### src/rtl/alu_multiciclo.sv
// Multi-cycle ALU for the EX stage.
// Logic, arithmetic and compare operations complete in one step.
// Shifts are done iteratively, one bit per cycle.
//
// state | meaning
// IDLE  | ready for a request; an accepted request is latched here
// SHIFT | iterative shift in progress, cnt = bit positions still to shift
// DONE  | Result/Zero valid, done pulse high for this single cycle
module alu_multiciclo #(
  parameter int WIDTH = 32
) (
  input  logic             clk,
  input  logic             rst_n,
  input  logic             start,
  output logic             ready,
  input  logic [3:0]       Op,
  input  logic [WIDTH-1:0] A,
  input  logic [WIDTH-1:0] B,
  output logic [WIDTH-1:0] Result,
  output logic             Zero,
  output logic             done
);

  localparam int SW = $clog2(WIDTH);

  localparam logic [3:0] OP_ADD  = 4'b0000;
  localparam logic [3:0] OP_SUB  = 4'b0001;
  localparam logic [3:0] OP_AND  = 4'b0010;
  localparam logic [3:0] OP_OR   = 4'b0011;
  localparam logic [3:0] OP_SLL  = 4'b0100;
  localparam logic [3:0] OP_SRL  = 4'b0101;
  localparam logic [3:0] OP_SRA  = 4'b0110;
  localparam logic [3:0] OP_XOR  = 4'b0111;
  localparam logic [3:0] OP_SLT  = 4'b1000;
  localparam logic [3:0] OP_SLTU = 4'b1001;

  typedef enum logic [1:0] {
    IDLE  = 2'd0,
    SHIFT = 2'd1,
    DONE  = 2'd2
  } state_t;

  state_t           state;
  logic [3:0]       op_q;
  logic [WIDTH-1:0] acc;
  logic [SW-1:0]    cnt;

  logic [SW-1:0]    shamt;
  logic             is_shift;
  logic [WIDTH-1:0] alu_res;
  logic [WIDTH-1:0] acc_nxt;

  assign shamt    = B[SW-1:0];
  assign is_shift = (Op == OP_SLL) || (Op == OP_SRL) || (Op == OP_SRA);

  // Single-step result; shifts only land here with shamt=0, so they pass A through.
  always_comb begin
    alu_res = A + B;
    case (Op)
      OP_SUB:  alu_res = A - B;
      OP_AND:  alu_res = A & B;
      OP_OR:   alu_res = A | B;
      OP_XOR:  alu_res = A ^ B;
      OP_SLT:  alu_res = {{(WIDTH-1){1'b0}}, ($signed(A) < $signed(B))};
      OP_SLTU: alu_res = {{(WIDTH-1){1'b0}}, (A < B)};
      OP_SLL,
      OP_SRL,
      OP_SRA:  alu_res = A;
      default: alu_res = A + B;
    endcase
  end

  // One-bit shift of the accumulator for the latched shift kind.
  always_comb begin
    acc_nxt = {acc[WIDTH-1], acc[WIDTH-1:1]};
    case (op_q)
      OP_SLL:  acc_nxt = {acc[WIDTH-2:0], 1'b0};
      OP_SRL:  acc_nxt = {1'b0, acc[WIDTH-1:1]};
      default: acc_nxt = {acc[WIDTH-1], acc[WIDTH-1:1]};
    endcase
  end

  // Control FSM with registered ready/done/Result/Zero.
  always_ff @(posedge clk) begin
    if (!rst_n) begin
      state  <= IDLE;
      ready  <= 1'b1;
      done   <= 1'b0;
      Result <= '0;
      Zero   <= 1'b1;
      op_q   <= OP_ADD;
      acc    <= '0;
      cnt    <= '0;
    end else begin
      done <= 1'b0;
      case (state)
        IDLE: begin
          if (start) begin
            op_q  <= Op;
            ready <= 1'b0;
            if (is_shift && (shamt != '0)) begin
              acc   <= A;
              cnt   <= shamt;
              state <= SHIFT;
            end else begin
              Result <= alu_res;
              Zero   <= (alu_res == '0);
              done   <= 1'b1;
              state  <= DONE;
            end
          end
        end
        SHIFT: begin
          acc <= acc_nxt;
          cnt <= cnt - 1'b1;
          if (cnt == SW'(1)) begin
            Result <= acc_nxt;
            Zero   <= (acc_nxt == '0);
            done   <= 1'b1;
            state  <= DONE;
          end
        end
        DONE: begin
          ready <= 1'b1;
          state <= IDLE;
        end
        default: begin
          ready <= 1'b1;
          state <= IDLE;
        end
      endcase
    end
  end

endmodule

### config.mk
export PLATFORM = asap7
export DESIGN_NAME = alu_multiciclo
export DESIGN_NICKNAME = d
export VERILOG_FILES = /design/src/rtl/alu_multiciclo.sv
export SDC_FILE = /design/constraint.sdc
export NUM_CORES = 1
export LEC_CHECK = 0
export BUFFER_PORTS_ARGS = -buffer_cell BUFx2_ASAP7_75t_R
export CAP_MARGIN = 20
export CORE_MARGIN = 1
export CORE_UTILIZATION = 35
export CORNER = TC
export CTS_BUF_LIST = BUFx16f_ASAP7_75t_R
export DETAILED_ROUTE_END_ITERATION = 6
export PLACE_DENSITY = 0.5
export SETUP_SLACK_MARGIN = 20.0
export SYNTH_ARGS = -nofsm -noshare
export SYNTH_HDL_FRONTEND = slang
export SYNTH_SLANG_ARGS = --single-unit
export TNS_END_PERCENT = 10
### constraint.sdc
# times in ps, capacitances in fF
create_clock -name clk -period 1490 [get_ports clk]
set_clock_uncertainty 5 [all_clocks]
set_input_delay 74.5 -clock clk [delete_from_list [all_inputs] [get_ports clk]]
set_output_delay 74.5 -clock clk [all_outputs]
set_load 1 [all_outputs]
==> results_dict.tcl <==
set metrics [dict create \
    status "complete, no violations" \
    first_iter_violations 404 \
    clockBufferDepth 2 \
    hold_depth 1 \
    fp.coreArea_um2 445 \
    io_pins 106 \
    start_kind "input pin" \
    rsz0062_at_grt "no" \
    r2r_cells 11 \
    fillers 2295 \
    dpl-instance-area_um2 161 \
    cts_setup_buffers 0 \
    diodes 0 \
    arrival_ps 677 \
    die-height_um 23.2 \
    worst_pin_slew_ps 232 \
    routed-wl-m4_um 392 \
    fin_area_um2 164 \
    fin_crit_sh_pct 43.5 \
    slew_headroom_pct 27.5 \
    clock_latency_ps 51 \
    area_delta_synth_final_pct 4.59 \
    htree_levels 3 \
    ant_nets 0 \
    min_from "Result[19]" \
    worstPathMaxFanout 9 \
    required_ps 1519 \
    maxCapViolCount 0 \
    power_leakage_nw 135 \
    drc 0 \
    cts_root_buffer "BUFx16f" \
    gr-usage-all-layers_pct 10.9 \
    die-area_um2 537 \
    critical_path_class "in2reg" \
    hp-class "reg2reg" \
    rr_endpoint "Zero" \
    clkTransAtPathRegs_ps 11 \
    vias_per_cell 8.78 \
    gp_congestion 0.609 \
    yosys_register_bits 78 \
    finalCriticalPeriod_ps 648 \
    yosysSeqAreaShare_pct 14.5 \
    place_hpwl_mm 3.76 \
    post_synth_inst_count 1414 \
    slowest_delay_ps 51 \
    hold_path_end "Result[19]" \
    place_inst 1569 \
    finalMaxSlewViolations 0 \
    fmax_ghz 1.54 \
    stdcell_count 1585 \
    finalSetupViolations 0 \
    wl_per_cell_um 3.15 \
    m3WireLength_mm 2.41 \
    port_buffers 105 \
    route.vias.total 13921 \
    nets 1498 \
    syn_area_per_cell_um2 0.111 \
    grt-ovfl-total 0 \
    first_pass_iters 4 \
    whs_ps 54.6 \
    yosys_warnings 1 \
    initial_core_util_pct 35.3 \
    worst-r2r-setup-slack_ps 960 \
    wl_m2_mm 2.12 \
    grt_start_max_net_pins 69 \
    rows 78 \
    path_cells "BUFx2 -> XOR2x1 -> AOI211x1 -> OA31x2 -> OA31x2 -> AO221x2 -> AO221x1 -> AO21x1 -> AOI21x1 -> OA21x2 -> MAJx2 -> FAx1 -> INVx1 -> AO32x1 -> AO22x1 -> OR5x1 -> INVx1 -> AND5x1 -> AND5x1 -> AO21x2" \
    max-vdd-ir-drop_mv 1.16 \
    hold_violations 0 \
    tns_ps 0 \
    grt_pass1_vias 11887 \
    power_density_mw_per_mm2 1720 \
    ys_dominant_reg_cell "DFFHQNx1" \
    numCtsBuffers 9 \
    cts-hold-fix-buffers 0 \
    cts_tree "done" \
    grt_pass1_wl_mm 7.20 \
    postRouteWirelength_mm 5.00 \
    end_kind "flop" \
    slowest_stage "OR5x1" \
    syn_area_um2 157 \
    cts_sinks 78 \
    cts-resized-gates 0 \
    drive_gt1_share_pct 41.4 \
    synthArstFlopShare_pct 0 \
    synthesis.nets 1488 \
    die_x_um 23.2 \
    fin_util_pct 36.9 \
    synth_cell_type_count 46 \
    timing.rr.start "state[0]" \
]
-- state kept, by name, summed over array words and instances, names as in the netlist --
signal  count
Zero        1
done        1
Result     32
ready       1
op_q        4
state       2
acc        32
cnt         5
-- logic make-up after synthesis --
kind of cell	Yosys count	synth area share [%]
fa+ha+maj	45	3.90
simple gates	427	24.8
xor+xnor	56	5.76
buf+inv	232	9.18
compound gates	576	41.8
flops	78	14.5
-- worst max path at each step --
stage	start	to	slack (ps)	cells after the start
after floorplan	B[4]	Zero	849	20
after global placement	A[4]	Zero	797	20
after detailed placement	A[4]	Zero	792	20
after CTS	A[4]	Zero	846	20
after global routing	A[4]	Zero	827	20
final	A[4]	Zero	842	20
-- placed cells by master, fill, tap and decap left out, types with 8 or more instances in the layout --
master and n:
AO21x1 187, AND2x2 121, INVx1 115, BUFx2 105, OA211x2 103, OA21x2 90, DFFHQNx1 78, AND3x1 76
NAND2x1 64, NOR2x1 56, OAI21x1 43, MAJx2 42, AO221x1 37, AOI21x1 34, OR3x1 31, XNOR2x2 30
OR2x2 24, XOR2x2 22, AOI211x1 22, AND4x1 18, AND5x1 13, AO32x1 12, BUFx3 11, BUFx16f 9
OR5x1 8
-- per-stage QoR --
step                      worst slack [ps]  total power [mW]
after global routing                   827             0.291
final                                  842             0.283
after CTS                              846             0.282
after floorplan                        849             0.189
after detailed placement               792             0.211
after global placement                 797             0.211
-- power breakdown --
part,switching (mW),internal (mW),total [mW]
clock network,0.0293,0.0432,0.0725
logic,0.0711,0.0638,0.135
registers,0.00465,0.0708,0.0755
-- metal layers --
metal  global-route usage [%]  up-vias  share of wire (%)
M6                          0        0                  0
M7                          0        -                  0
M5                       1.36        0                1.5
M4                       2.00       87                7.8
M2                       27.0     7895                 42
M3                       22.1      792                 48
M1                          -     5147                  -
-- synthesized netlist by cell type (4+ instances only) --
cell / instances / area share (%)
XOR2x2: 22 / 2.2
OR3x1: 31 / 1.7
XNOR2x2: 30 / 3.1
BUFx3: 11 / 0.61
MAJx2: 42 / 3.5
AOI221x1: 7 / 0.91
OA21x2: 90 / 5.9
AO32x1: 12 / 0.89
OA211x2: 103 / 7.7
INVx1: 115 / 3.2
OAI21x1: 43 / 3.2
NAND2x1: 64 / 3.6
OA22x2: 6 / 0.56
AO31x2: 7 / 1.0
AO221x1: 37 / 3.4
BUFx2: 97 / 4.5
OAI22x1: 5 / 0.46
AO22x1: 7 / 0.59
AO21x1: 187 / 10
BUFx6f: 5 / 0.46
OR4x1: 7 / 0.46
AND5x1: 13 / 0.97
NAND3x1: 4 / 0.41
OA31x2: 4 / 0.56
AOI21x1: 34 / 2.5
OR2x2: 24 / 1.3
AND3x1: 76 / 4.2
AND2x2: 121 / 6.7
NOR2x1: 56 / 3.1
DFFHQNx1: 78 / 14
AOI211x1: 22 / 2.5
OR5x1: 8 / 0.59
AND4x1: 18 / 1.2
-- cell type report --
class / instances / area (um2) / area share [%]
clock inverter: 7 / 0.525 / 0.320
clock buffer: 9 / 2.89 / 1.76
inverter: 115 / 5.03 / 3.07
timing repair buffer: 116 / 8.62 / 5.25
sequential: 78 / 22.7 / 13.9
multi-input combinational: 1104 / 120 / 73.0
tap: 156 / 4.55 / 2.77
-- worst max-delay path: cells and delay by family --
family	cells	cell delay, ps
buffers and inverters	3	55
xor gates and xnor gates	1	42
AOI/OAI and AO/OA	11	322
and+or+nand+nor	3	128
adders and majority gates	2	50
Note: power is estimated with default switching activity, not from simulation.
